**src/rtl/i2c_target_rx.sv**
```systemverilog
// Write-only I2C target receiver: START/STOP detect, 7-bit address match,
// ACK/NACK drive, byte handoff. Optional: I2C_TARGET_GLITCH_FILTER_EN.
module i2c_target_rx #(
  parameter logic [6:0] TARGET_ADDR = 7'h50,
  parameter int SYNC_STAGES = 2,
  parameter int FILTER_LEN = 3
) (
  input  logic       clk,
  input  logic       reset,
  input  logic       scl_in,
  input  logic       sda_in,
  output logic       sda_oe,
  output logic [7:0] rx_data,
  output logic       rx_valid,
  input  logic       rx_ready,
  output logic       busy,
  output logic       overrun
);

  typedef enum logic [2:0] {
    IDLE, ADDR, ADDR_ACK, DATA, DATA_ACK, IGNORE
  } state_t;

  generate
    if (SYNC_STAGES < 2 || SYNC_STAGES > 4 || FILTER_LEN < 1) begin : g_bad
      $error("i2c_target_rx: illegal parameter value");
    end
  endgenerate

  logic [SYNC_STAGES-1:0] scl_sync;
  logic [SYNC_STAGES-1:0] sda_sync;
  logic                   scl_s;
  logic                   sda_s;

  // Bring both bus lines into the clk domain; idle bus reads high.
  always_ff @(posedge clk or posedge reset) begin
    if (reset) begin
      scl_sync <= '1;
      sda_sync <= '1;
    end else begin
      scl_sync <= {scl_sync[SYNC_STAGES-2:0], scl_in};
      sda_sync <= {sda_sync[SYNC_STAGES-2:0], sda_in};
    end
  end

`ifdef I2C_TARGET_GLITCH_FILTER_EN
  localparam int FW = $clog2(FILTER_LEN + 1);

  logic [1:0]    raw;
  logic [1:0]    filt;
  logic [FW-1:0] fcnt [2];

  assign raw = {scl_sync[SYNC_STAGES-1], sda_sync[SYNC_STAGES-1]};

  // A line only moves once the new level has held FILTER_LEN cycles.
  always_ff @(posedge clk or posedge reset) begin
    if (reset) begin
      filt    <= 2'b11;
      fcnt[0] <= '0;
      fcnt[1] <= '0;
    end else begin
      for (int i = 0; i < 2; i++) begin
        if (raw[i] != filt[i]) begin
          if (fcnt[i] == FW'(FILTER_LEN - 1)) begin
            filt[i] <= raw[i];
            fcnt[i] <= '0;
          end else begin
            fcnt[i] <= fcnt[i] + FW'(1);
          end
        end else begin
          fcnt[i] <= '0;
        end
      end
    end
  end

  assign scl_s = filt[1];
  assign sda_s = filt[0];
`else
  assign scl_s = scl_sync[SYNC_STAGES-1];
  assign sda_s = sda_sync[SYNC_STAGES-1];
`endif

  logic scl_q;
  logic sda_q;

  // Previous sample of each line for edge detection.
  always_ff @(posedge clk or posedge reset) begin
    if (reset) begin
      scl_q <= 1'b1;
      sda_q <= 1'b1;
    end else begin
      scl_q <= scl_s;
      sda_q <= sda_s;
    end
  end

  logic scl_rise;
  logic scl_fall;
  logic scl_edge;
  logic start_det;
  logic stop_det;

  assign scl_rise  = scl_s & ~scl_q;
  assign scl_fall  = ~scl_s & scl_q;
  assign scl_edge  = scl_rise | scl_fall;
  // An SCL edge in the same cycle masks any SDA edge.
  assign start_det = ~scl_edge & scl_s & ~sda_s & sda_q;
  assign stop_det  = ~scl_edge & scl_s & sda_s & ~sda_q;

  state_t     state;
  logic [3:0] cnt;
  logic [6:0] shreg;
  logic [7:0] nxt;
  logic       ack;
  logic       hold;

  assign nxt = {shreg, sda_s};

  // Protocol FSM; every output is a register.
  always_ff @(posedge clk or posedge reset) begin
    if (reset) begin
      state    <= IDLE;
      cnt      <= '0;
      shreg    <= '0;
      ack      <= 1'b0;
      hold     <= 1'b0;
      sda_oe   <= 1'b0;
      rx_data  <= 8'h00;
      rx_valid <= 1'b0;
      busy     <= 1'b0;
      overrun  <= 1'b0;
    end else begin
      rx_valid <= 1'b0;
      if (start_det) begin
        state   <= ADDR;
        cnt     <= '0;
        hold    <= 1'b0;
        sda_oe  <= 1'b0;
        busy    <= 1'b0;
        overrun <= 1'b0;
      end else if (stop_det) begin
        state  <= IDLE;
        cnt    <= '0;
        hold   <= 1'b0;
        sda_oe <= 1'b0;
        busy   <= 1'b0;
      end else begin
        unique case (state)
          IDLE, IGNORE: begin
          end
          ADDR: begin
            if (scl_rise) begin
              shreg <= nxt[6:0];
              if (cnt == 4'd7) begin
                cnt  <= 4'd8;
                hold <= 1'b0;
                if (nxt[7:1] == TARGET_ADDR && !nxt[0]) begin
                  state <= ADDR_ACK;
                  ack   <= 1'b1;
                  busy  <= 1'b1;
                end else begin
                  state <= IGNORE;
                end
              end else begin
                cnt <= cnt + 4'd1;
              end
            end
          end
          DATA: begin
            if (scl_rise) begin
              shreg <= nxt[6:0];
              if (cnt == 4'd7) begin
                cnt   <= 4'd8;
                hold  <= 1'b0;
                state <= DATA_ACK;
                if (rx_ready) begin
                  rx_data  <= nxt;
                  rx_valid <= 1'b1;
                  ack      <= 1'b1;
                end else begin
                  overrun <= 1'b1;
                  ack     <= 1'b0;
                end
              end else begin
                cnt <= cnt + 4'd1;
              end
            end
          end
          ADDR_ACK, DATA_ACK: begin
            if (scl_fall) begin
              if (!hold) begin
                hold   <= 1'b1;
                sda_oe <= ack;
              end else begin
                hold   <= 1'b0;
                sda_oe <= 1'b0;
                cnt    <= '0;
                state  <= DATA;
              end
            end
          end
          default: state <= IDLE;
        endcase
      end
    end
  end

endmodule

```
**config.mk**
```make
export PLATFORM = asap7
export DESIGN_NAME = i2c_target_rx
export DESIGN_NICKNAME = d
export VERILOG_FILES = /design/src/rtl/i2c_target_rx.sv
export SDC_FILE = /design/constraint.sdc
export NUM_CORES = 1
export LEC_CHECK = 0
export BUFFER_PORTS_ARGS = -buffer_cell BUFx4_ASAP7_75t_R
export CORE_MARGIN = 1.2
export CORE_UTILIZATION = 50
export CORNER = BC
export DETAILED_ROUTE_END_ITERATION = 10
export GPL_ROUTABILITY_DRIVEN = 0
export PLACE_DENSITY = 0.71
export SYNTH_ARGS = -nofsm -noshare
export SYNTH_HDL_FRONTEND = slang
export SYNTH_SLANG_ARGS = --single-unit
```
**constraint.sdc**
```tcl
# times in ps, capacitances in fF
create_clock -name clk -period 280 [get_ports clk]
set_clock_uncertainty 20 [all_clocks]
set_input_delay 56 -clock clk [delete_from_list [all_inputs] [get_ports clk]]
set_output_delay 56 -clock clk [all_outputs]
set_load 1 [all_outputs]
```
# == Word-level counts from Yosys, hierarchy flattened ==
# Cells that the tools add are included.
# classes
n_addsub,1
eq_ne,23
n_mux,50
bitwise_logic,15
reduce_logical,26
# ops
operator,count
2-to-1 mux 1 bit,31
2-to-1 mux 3 bit,9
2-to-1 mux 4 bit,6
inequality test 4 bit (second input constant),6
nonzero test 3 bit,6
AND reduction 4 bit,4
inequality test 2 bit (second input constant),6
one-hot mux 3 bit (4 select lines),1
inequality test 4 x 1 -> 1 bit (second input constant),2
one-hot mux 4 bit (2 select lines),1
AND reduction 8 bit,1
nonzero test 2 bit,4
bitwise AND 1 bit,7
== test 7 bit (second input constant),1
NOT 1 bit,7
AND reduction 7 bit,1
== test 3 x 2 -> 1 bit (second input constant),2
== test 3 bit (second input constant),2
AND reduction 6 bit,1
OR reduction 2 bit,3
AND reduction 5 bit,1
adder 4 x 1 -> 4 bit (second input constant),1
== test 4 x 3 -> 1 bit (second input constant),1
one-hot mux 1 bit (2 select lines),2
9 further kinds,9
# totals
ff_bits,34
in_bits,5
output_inout_bits,12

# == Logic depth before layout (Yosys ltp) ==
# Gate-level depths: netlist of run 1.
# depth
depth_word,9
ltp_mapped,8

# == Least setup slack after synthesis of run 1 ==
# No wires, ideal clock.
# synth_timing
path_type,register -> register
from,register state[0]
to,register rx_data[0]
setup_time_ps,14.6
arrival_ps,163.3
required_ps,245.4
setup_slack_ps,82.1
stages_incl_launch_ff,8
n_path_buf,3
period_less_slack_ps,197.9
path_cell_list,DFFASRHQNx1 BUFx4f INVx2 AND4x1 AND4x1 BUFx6f BUFx12f OA21x2
# synth_between
elab_chain_len,2
# synth_lines
item,line,source
from (decl),111,state_t state;
from (signal assigned),123,state <= IDLE;
from (signal assigned),136,state <= ADDR;
from (signal assigned),143,state <= IDLE;
== test 3 x 2 -> 1 bit,149,unique case (state)
AND reduction 6 bit (no source line),n/a,
to (signal assigned),178,rx_data <= nxt;
to (decl),13,"output logic [7:0] rx_data,"
# No other way between the ends.
# A chain may end at the register's enable or synchronous reset.

# == Worst setup path after layout of run 1 ==
# layout_timing
from,register scl_sync[1]
to,register state[1]
# layout_between
elab_chain_len,9
word_cells_on_any_way,20
cone_classes,7 x eq/ne; 2 x mux; 10 x bitwise; 1 x reduce/logical
# layout_lines
item,line,source
from (decl),30,logic [SYNC_STAGES-1:0] scl_sync;
from (signal assigned),41,"scl_sync <= {scl_sync[SYNC_STAGES-2:0], scl_in};"
NOT 1 bit,105,assign scl_fall = ~scl_s & scl_q;
bitwise AND 1 bit,105,
bitwise OR 1 bit,106,assign scl_edge = scl_rise | scl_fall;
NOT 1 bit,"108, 109",
bitwise AND 1 bit,"108, 109",
"bitwise AND 1 bit, on equally long branches (2 in a row)","108, 109",
"inequality test 4 bit (no source line), or another cell as far along",n/a,
AND reduction 7 bit (no source line) or 2-to-1 mux 3 bit (tied branches),n/a,
# Several ways; a longest one is shown, not always the timed one.

==> results of run 1 <==
[timing repair]
item                      CTS  global route
hold endpoints to repair    0             2
resized for setup           0             0
hold buffers                0             2
[critical path, delay by kind of cell (launching register included)]
kind               cells  cell delay [ps]
AOI/OAI and AO/OA      2               31
DFF                    1               67
and+or+nand+nor        3               85
[area by class of cell]
cell class              count  area, um^2  share of cell area [%]
well taps                  50        1.46                    4.87
multi-input cells         101        10.1                    33.7
flip-flops and latches     34        12.9                    43.1
tie cells                  34        1.49                    4.97
inverters                  32        1.46                    4.87
clock buffers               7       0.510                    1.71
repair buffers             21        2.04                    6.82
[cell usage after synthesis (all sizes together)]
cell type / n / area share [%]
DFFASRHQN: 34 / 51
INV: 32 / 5.7
OA21: 20 / 8.0
NAND2: 16 / 5.5
AND2: 13 / 4.5
AO21: 10 / 3.5
BUF: 8 / 3.9
AOI21: 6 / 2.7
AND4: 5 / 2.0
AND3: 4 / 1.4
OR2: 4 / 1.4
OR3: 4 / 1.4
OR4: 4 / 1.6
NOR2: 3 / 1.0
AND5: 2 / 0.92
AO32: 2 / 0.92
XNOR2: 2 / 1.3
AOI211: 1 / 0.69
NOR3: 1 / 0.63
OA211: 1 / 0.46
OA22: 1 / 0.57
OAI21: 1 / 0.46
TIEHI: 1 / 0.17
XOR2: 1 / 0.63
[through the flow]
stage               util, %  power, mW
floorplan                 -      0.420
detailed placement     61.3      0.434
finish                 62.7      0.522
global placement       61.3      0.430
global route           62.7      0.542
CTS                    62.4      0.522
[cells by family after synthesis]
group / after synthesis / share of synthesized area (%)
other: 1 / 0.172
buffers and inverters: 40 / 9.67
flip-flops: 34 / 50.6
XOR/XNOR: 3 / 1.89
AND/OR/NAND/NOR: 56 / 20.3
AO/OA/AOI/OAI: 42 / 17.4
[layout by cell type, fill, tap and decap left out, types with 2 or more instances in the layout]
cell type    netlist  routed
AND2x2            13      13
AND3x1             4       4
AND4x1             5       5
AND5x1             2       2
AO21x1             8       8
AO21x2             2       2
AO32x1             2       2
AOI21x1            6       6
BUFx2              1       9
BUFx3              3       3
BUFx4              0      16
DFFASRHQNx1       34      34
INVx1             30      30
NAND2x1           16      16
NOR2x1             3       3
OA21x2            20      20
OR2x2              4       4
OR3x1              4       4
OR4x1              4       4
TIEHIx1            1      34
XNOR2x2            2       2
[power by group]
part	switching [mW]	internal (mW)	total, mW	leakage [nW]
clock network	0.0573	0.0332	0.0905	0.304
registers	0.0557	0.190	0.245	3.75
logic	0.0867	0.0995	0.186	11.2
[final timing paths]
| path | start | end | cells after the start |
|---|---|---|---|
| setup reg to reg | scl_sync[1]$_DFF_PP1_ | state[1]$_DFFE_PP0P_ | 5 |
| setup / recovery | scl_sync[1]$_DFF_PP1_ | state[1]$_DFFE_PP0P_ | 5 |
| hold / removal | scl_sync[0]$_DFF_PP1_ | scl_sync[1]$_DFF_PP1_ | 1 |
| min in group asynchronous | reset | overrun$_DFFE_PP0P_ | 2 |
| max in group asynchronous | reset | rx_data[6]$_DFFE_PP0P_ | 3 |
| hold reg to reg | scl_sync[0]$_DFF_PP1_ | scl_sync[1]$_DFF_PP1_ | 1 |
[registers in the layout, summed over array words and instances, names as in the netlist]
register  cells
shreg         7
sda_oe        1
scl_sync      2
overrun       1
hold          1
rx_valid      1
state         3
busy          1
ack           1
sda_q         1
sda_sync      2
cnt           4
scl_q         1
rx_data       8
[per-layer routing]
metal  GRT usage, %  wire, um
M7                0         0
M6                0         0
M5             1.85        10
M4             2.42        29
M3             13.3       225
M2             13.1       164
==> results_dict.tcl, run 1 <==
set metrics [dict create \
    status "finished, final reports clean" \
    startpoint_type "flip-flop" \
    yosysSeqAreaShare_pct 50.6 \
    cpPeakStageDelay_ps 67 \
    fmax_mhz 4620 \
    rsz0062_at_grt "false" \
    holdWs_ps 11.1 \
    fillCellCount 291 \
    cp.arrival_ps 222 \
    fp.dieH_um 9.54 \
    ys_ff_latch 34 \
    hold_path_class "reg2reg" \
    grt_max_degree 20 \
    grt_pass1_wl_um 716 \
    end_kind "flip-flop" \
    synth-warning-count 1 \
    setup_viol 0 \
    wl_per_cell_um 1.54 \
    p_per_area_nw_per_um2 17400 \
    dp_cells 270 \
    vias 1681 \
    critPathRequiredTime_ps 285 \
    place_ws_ps 66.6 \
    diodes 0 \
    cts.path.max_buffers 2 \
    grt_pass1_vias 1581 \
    timing.final.ws_setup_ps 63.4 \
    synthDistinctLibCells 31 \
    wirelength_um 430 \
    slew_viol_final 0 \
    area_growth_pct 17.5 \
    cts_tree "done" \
    drt-initial-drc-count 42 \
    stdcell_count 279 \
    fin_crit_ps 217 \
    rows 25 \
    start_util_pct 53.3 \
    r2r_slack_ps 63 \
    slew_headroom_pct 59.1 \
    drc 0 \
    syn_area_um2 25.5 \
    clock_latency_ps 37 \
    cts.clk_slew.worst_paths_ps 21 \
    ant_nets 0 \
    syn_inst 176 \
    grt_use_total_pct 6.31 \
    drive_gt1_share_pct 32.3 \
    final_nets 234 \
    portBuffers 16 \
    first_pass_iters 3 \
    ir_drop_v 0.00334 \
    tightest_slew_ps 131 \
    numCtsBuffers 5 \
    crit_path_cell_trace "OR2x2 > OR2x2 > AND5x1 > OA21x2 > AO21x1" \
    timing.final.crit_share_pct 77.4 \
    tns_ps 0 \
    avgViaCountPerCell 6.03 \
    maxCapViolCount 0 \
    crit_fanout 8 \
    p_leak_nw 15.3 \
    cts.sinks 34 \
    root_buffer "BUFx2" \
    worstSetupPathType "reg2reg" \
    crit_top_cell "OR2x2" \
    ioPinCount 17 \
    final_area_um2 29.9 \
    postCtsSetupBuffers 0 \
    hold_violations 0 \
    place_area_um2 29.3 \
    cp_slowest_cell "DFFASRHQNx1" \
    fp.dieW_um 9.54 \
    htree_levels 2 \
    overflow 0 \
    avgSynthCellArea_um2 0.145 \
    hpwl_um 328 \
    fp.coreArea_um2 47.7 \
    dieArea_um2 91.0 \
]
Power figures use the tool's default switching activity.
==> inputs of run 2 (changes only) <==
Settings changed: PLACE_DENSITY 0.71 to 0.73.
Clock period 280 ps to 197 ps, I/O delays scaled along.
==> run 2 against run 1 <==
Effect of this change:
- the run now ends with setup timing unresolved
- fmax rose by 8.0%
- combinational power rose by 120%
- routed wire length grew 11%
- critical path type unchanged
- largest cell class unchanged
==> results_dict.tcl, run 2 (same netlist as run 1, synthesis figures left out) <==
set metrics [dict create \
    status "complete, but fails checks" \
    violations "setup timing" \
    drc 0 \
    end_kind "flip-flop" \
    maxCapViolCount 0 \
    start_util_pct 53.3 \
    ioPinCount 17 \
    p_leak_nw 19.5 \
    tns_ps -20.0 \
    ir_drop_v 0.00542 \
    regMostFlops "rx_data" \
    largestRegisters "rx_data (8), shreg (7), cnt (4)" \
    overflow 0 \
    cts_tree "done" \
    p_total_mw 0.899 \
    switchingPower_mw 0.315 \
    cts.sinks 34 \
    critPathRequiredTime_ps 211 \
    comb_power_share_pct 45.5 \
    setup_viol 13 \
    fin_crit_ps 201 \
    fp.coreArea_um2 47.7 \
    rows 25 \
    post-route-util_pct 70.9 \
    hold_violations 0 \
    power_switching_share_pct 35.0 \
    slew_viol_final 0 \
    holdWs_ps 2.27 \
    fp.dieW_um 9.54 \
    startpoint_type "flip-flop" \
    largest_reg_flops 8 \
    root_buffer "BUFx2" \
    timing.final.ws_setup_ps -3.59 \
    wl_per_cell_um 1.52 \
    fp.dieH_um 9.54 \
    diodes 0 \
    multi_input_area_um2 10.3 \
    portBuffers 16 \
    cts.path.max_buffers 2 \
    htree_levels 2 \
    timing.final.crit_share_pct 102 \
    grt_pass1_wl_um 779 \
    slew_headroom_pct 72.1 \
    wirelength_um 476 \
    hpwl_um 363 \
    p_per_area_nw_per_um2 26600 \
    avgViaCountPerCell 5.87 \
    final_cell_mix "DFFASRHQNx1, TIEHIx1, INVx1" \
    fillCellCount 254 \
    hold_path_class "in2async" \
    wl_m3_um 258 \
    rsz0062_at_grt "true" \
    grt_pass1_vias 1756 \
    seqPwrFrac_pct 34.1 \
    first_pass_iters 4 \
    drive_gt1_share_pct 42.6 \
    wl_m4_um 45 \
    top_layer "M5" \
    area_growth_pct 32.9 \
    dieArea_um2 91.0 \
    drt-initial-drc-count 15 \
    final_nets 267 \
    vias 1836 \
    clkPwrFrac_pct 20.4 \
    cp.arrival_ps 215 \
    grt_max_degree 13 \
    ant_nets 0 \
    tightest_slew_ps 89.4 \
    grt_use_total_pct 6.77 \
    fmax_mhz 4990 \
    numCtsBuffers 5 \
    p_int_mw 0.585 \
    wl_m2_um 164 \
    crit_fanout 8 \
    cts.clk_slew.worst_paths_ps 23 \
    worstSetupPathType "reg2reg" \
    clock_latency_ps 38 \
    area.sequential_um2 12.9 \
]
[run 2: changes by cell type in the layout (fill, tap and decap cells not counted), sizes merged]
cell | previous run | this run
BUF | 28 | 62
[run 2: area by class of cell]
class                   count  area share, %
flip-flops and latches     34           38.1
multi-input cells         101           30.5
repair buffers             54           15.8
tie cells                  34           4.39
inverters                  32           4.35
well taps                  50           4.31
clock buffers               8           2.50
[run 2: worst paths after layout]
kind                            slack (ps)  depth (start not counted)                     to                  start
worst max-delay path                    -4                          6     cnt[3]$_DFFE_PP0P_   state[2]$_DFFE_PP0P_
worst min-delay path                     2                          2   shreg[1]$_DFFE_PP0P_                  reset
worst max register to register          -4                          6     cnt[3]$_DFFE_PP0P_   state[2]$_DFFE_PP0P_
worst min register to register          10                          1  sda_sync[1]$_DFF_PP1_  sda_sync[0]$_DFF_PP1_
max in group asynchronous              100                          3   shreg[0]$_DFFE_PP0P_                  reset
min in group clk                         3                          3    overrun$_DFFE_PP0P_               rx_ready
[run 2: what timing repair did]
action,4_1_cts,5_1_grt
hold buffers,4,0
resized for setup,3,5
endpoints found under the hold margin,2,0
pin swaps,5,4
setup buffers,3,4
setup endpoints to repair,14,17
gates cloned,1,1
[run 2: through the flow]
step	cells	setup WS, ps	cell area, um^2
5_1_grt	313	-6.34	33.9
2_1_floorplan	209	0.798	27.0
3_5_place_dp	292	-5.51	31.4
3_3_place_gp	292	-0.740	31.4
4_1_cts	308	-2.90	33.3
6_report	313	-3.59	33.9
[run 2: power by group through the flow]
| stage | logic, mW | clock network [mW] | registers [mW] |
|---|---|---|---|
| 2_1_floorplan | 0.271 | 0 | 0.328 |
| 3_3_place_gp | 0.369 | 0 | 0.315 |
| 3_5_place_dp | 0.375 | 0 | 0.318 |
| 4_1_cts | 0.399 | 0.184 | 0.307 |
| 5_1_grt | 0.423 | 0.194 | 0.311 |
| 6_report | 0.409 | 0.183 | 0.307 |
[run 2: critical path, cell delays in order, from the launching register on]
cell	delay (ps)
DFFASRHQNx1	45
BUFx6f	17
XNOR2x2	25
OR4x1	25
AO32x1	29
AO21x1	18
AO21x2	17
[run 2: per-layer routing]
| layer | vias up | global-route usage (%) |
|---|---|---|
| M1 | 706 | - |
| M2 | 1018 | 14.2 |
| M3 | 99 | 14.3 |
| M4 | 13 | 2.60 |
| M5 | 0 | 1.80 |
| M6 | 0 | 0 |
| M7 | - | 0 |
==> inputs of run 3 (changes only) <==
Settings changed: MAX_ROUTING_LAYER set to M5, TNS_END_PERCENT set to 20.
==> run 3 against run 2 <==
Effect of this change:
- the run still ends with setup timing unresolved
- combinational power rose by 3%
- non-clock buffer count is 3 lower
- die area unchanged
- largest power group unchanged
- via count down 2.5%
==> results_dict.tcl, run 3 (same netlist as run 1, synthesis figures left out) <==
set metrics [dict create \
    start_util_pct 53.3 \
    place_area_um2 31.4 \
    avgViaCountPerCell 5.77 \
    hold_path_class "in2reg" \
    dp_cells 292 \
    stdcell_count 310 \
    hp-start "rx_ready" \
    tightest_slew_ps 95.6 \
    largest_reg_flops 8 \
    root_buffer "BUFx2" \
    hold_end "overrun$_DFFE_PP0P_" \
    area_growth_pct 31.4 \
    cts_tree "done" \
    ant_nets 0 \
    crit_fanout 9 \
    place_ws_ps -1.44 \
    hold_depth 3 \
    fp.dieH_um 9.54 \
    wl_per_cell_um 1.45 \
    fp.coreArea_um2 47.7 \
    r2r_slack_ps -4 \
    r2r-start "state[2]$_DFFE_PP0P_" \
    startpoint "state[2]$_DFFE_PP0P_" \
    portBuffers 16 \
    grt_use_total_pct 8.74 \
    drt-initial-drc-count 17 \
    violations "setup timing" \
    worstSetupPathType "reg2reg" \
    end_kind "flip-flop" \
    rr_worst_depth 6 \
    cts.path.max_buffers 2 \
    cts.sinks 34 \
    tns_ps -10.4 \
    slew_headroom_pct 70.1 \
    timing.final.crit_share_pct 102 \
    htree_levels 2 \
    drive_gt1_share_pct 42.3 \
    grt_max_degree 18 \
    dieArea_um2 91.0 \
    fmax_mhz 4990 \
    p_leak_nw 19.1 \
    first_pass_iters 4 \
    maxCapViolCount 0 \
    timing.final.ws_setup_ps -3.53 \
    vias 1790 \
    cts.clk_slew.worst_paths_ps 24 \
    timing.rr.end "cnt[3]$_DFFE_PP0P_" \
    status "complete, but fails checks" \
    clock_latency_ps 38 \
    critPathRequiredTime_ps 211 \
    startpoint_type "flip-flop" \
    fp.dieW_um 9.54 \
    final_nets 264 \
    fin_crit_ps 201 \
    drc 0 \
    grt_pass1_vias 1728 \
    final_cell_mix "DFFASRHQNx1, TIEHIx1, INVx1" \
    diodes 0 \
    setup_viol 4 \
    fillCellCount 261 \
    grt_pass1_wl_um 782 \
    ir_drop_v 0.00587 \
    final_area_um2 33.5 \
    largestRegisters "rx_data (8), shreg (7), cnt (4)" \
    slew_viol_final 0 \
    regMostFlops "rx_data" \
    rsz0062_at_grt "true" \
    hold_violations 0 \
    hpwl_um 343 \
    cp.arrival_ps 215 \
    overflow 0 \
    rows 25 \
    numCtsBuffers 5 \
    ioPinCount 17 \
    wirelength_um 450 \
    holdWs_ps 3.91 \
    p_per_area_nw_per_um2 27200 \
]
## run 3: metal layers
| layer | vias to the layer above | track usage, % | routed length (um) |
|---|---|---|---|
| M3 | 85 | 13.9 | 229 |
| M2 | 995 | 14.7 | 175 |
| M6 | 0 | - | 0 |
| M4 | 10 | 2.56 | 36 |
| M7 | - | - | 0 |
| M5 | 0 | 1.38 | 7 |
| M1 | 700 | - | - |
## run 3: repair_timing
action / in CTS / in global routing
endpoints found under the hold margin: 2 / 0
pin swaps: 0 / 6
endpoints found under the setup margin: 6 / 8
setup buffers: 4 / 2
resized for setup: 2 / 3
hold buffers: 4 / 0
## run 3: worst max-delay path, cell delays in order, from the launching register on
cell	delay [ps]
DFFASRHQNx1	45
BUFx6f	17
XNOR2x2	25
OR4x1	25
AO32x1	30
AO21x1	18
AO21x2	17
## run 3: metrics by stage
step                      util [%]  total power, mW
after global routing          70.1            0.940
after detailed placement      65.8            0.691
after global placement        65.8            0.683
after floorplan                  -            0.599
after CTS                     69.5            0.891
final                         70.1            0.910
## run 3: how the worst max path moves through the flow
stage,slack (ps),end,cells after the start
2_1_floorplan,0.8,rx_data[0]$_DFFE_PP0P_,7
3_3_place_gp,1,cnt[2]$_DFFE_PP0P_,6
3_5_place_dp,-1,state[1]$_DFFE_PP0P_,6
4_1_cts,-2,cnt[2]$_DFFE_PP0P_,6
5_1_grt,-6,cnt[3]$_DFFE_PP0P_,6
6_report,-4,cnt[3]$_DFFE_PP0P_,6
## run 3: area by class of cell
cell class | instances | area (um^2) | share of cell area, %
Clock buffer | 8 | 0.846 | 2.53
Inverter | 32 | 1.49 | 4.44
Multi-Input combinational cell | 101 | 10.4 | 31.0
Sequential cell | 34 | 12.9 | 38.5
Tap cell | 50 | 1.46 | 4.36
Tie cell | 34 | 1.49 | 4.44
Timing Repair Buffer | 51 | 4.93 | 14.7
## run 3: power breakdown
part	leakage [nW]	internal [mW]	switching, mW
logic	14.7	0.225	0.194
clock network	0.641	0.0974	0.0856
registers	3.75	0.269	0.0379
total	19.1	0.592	0.318
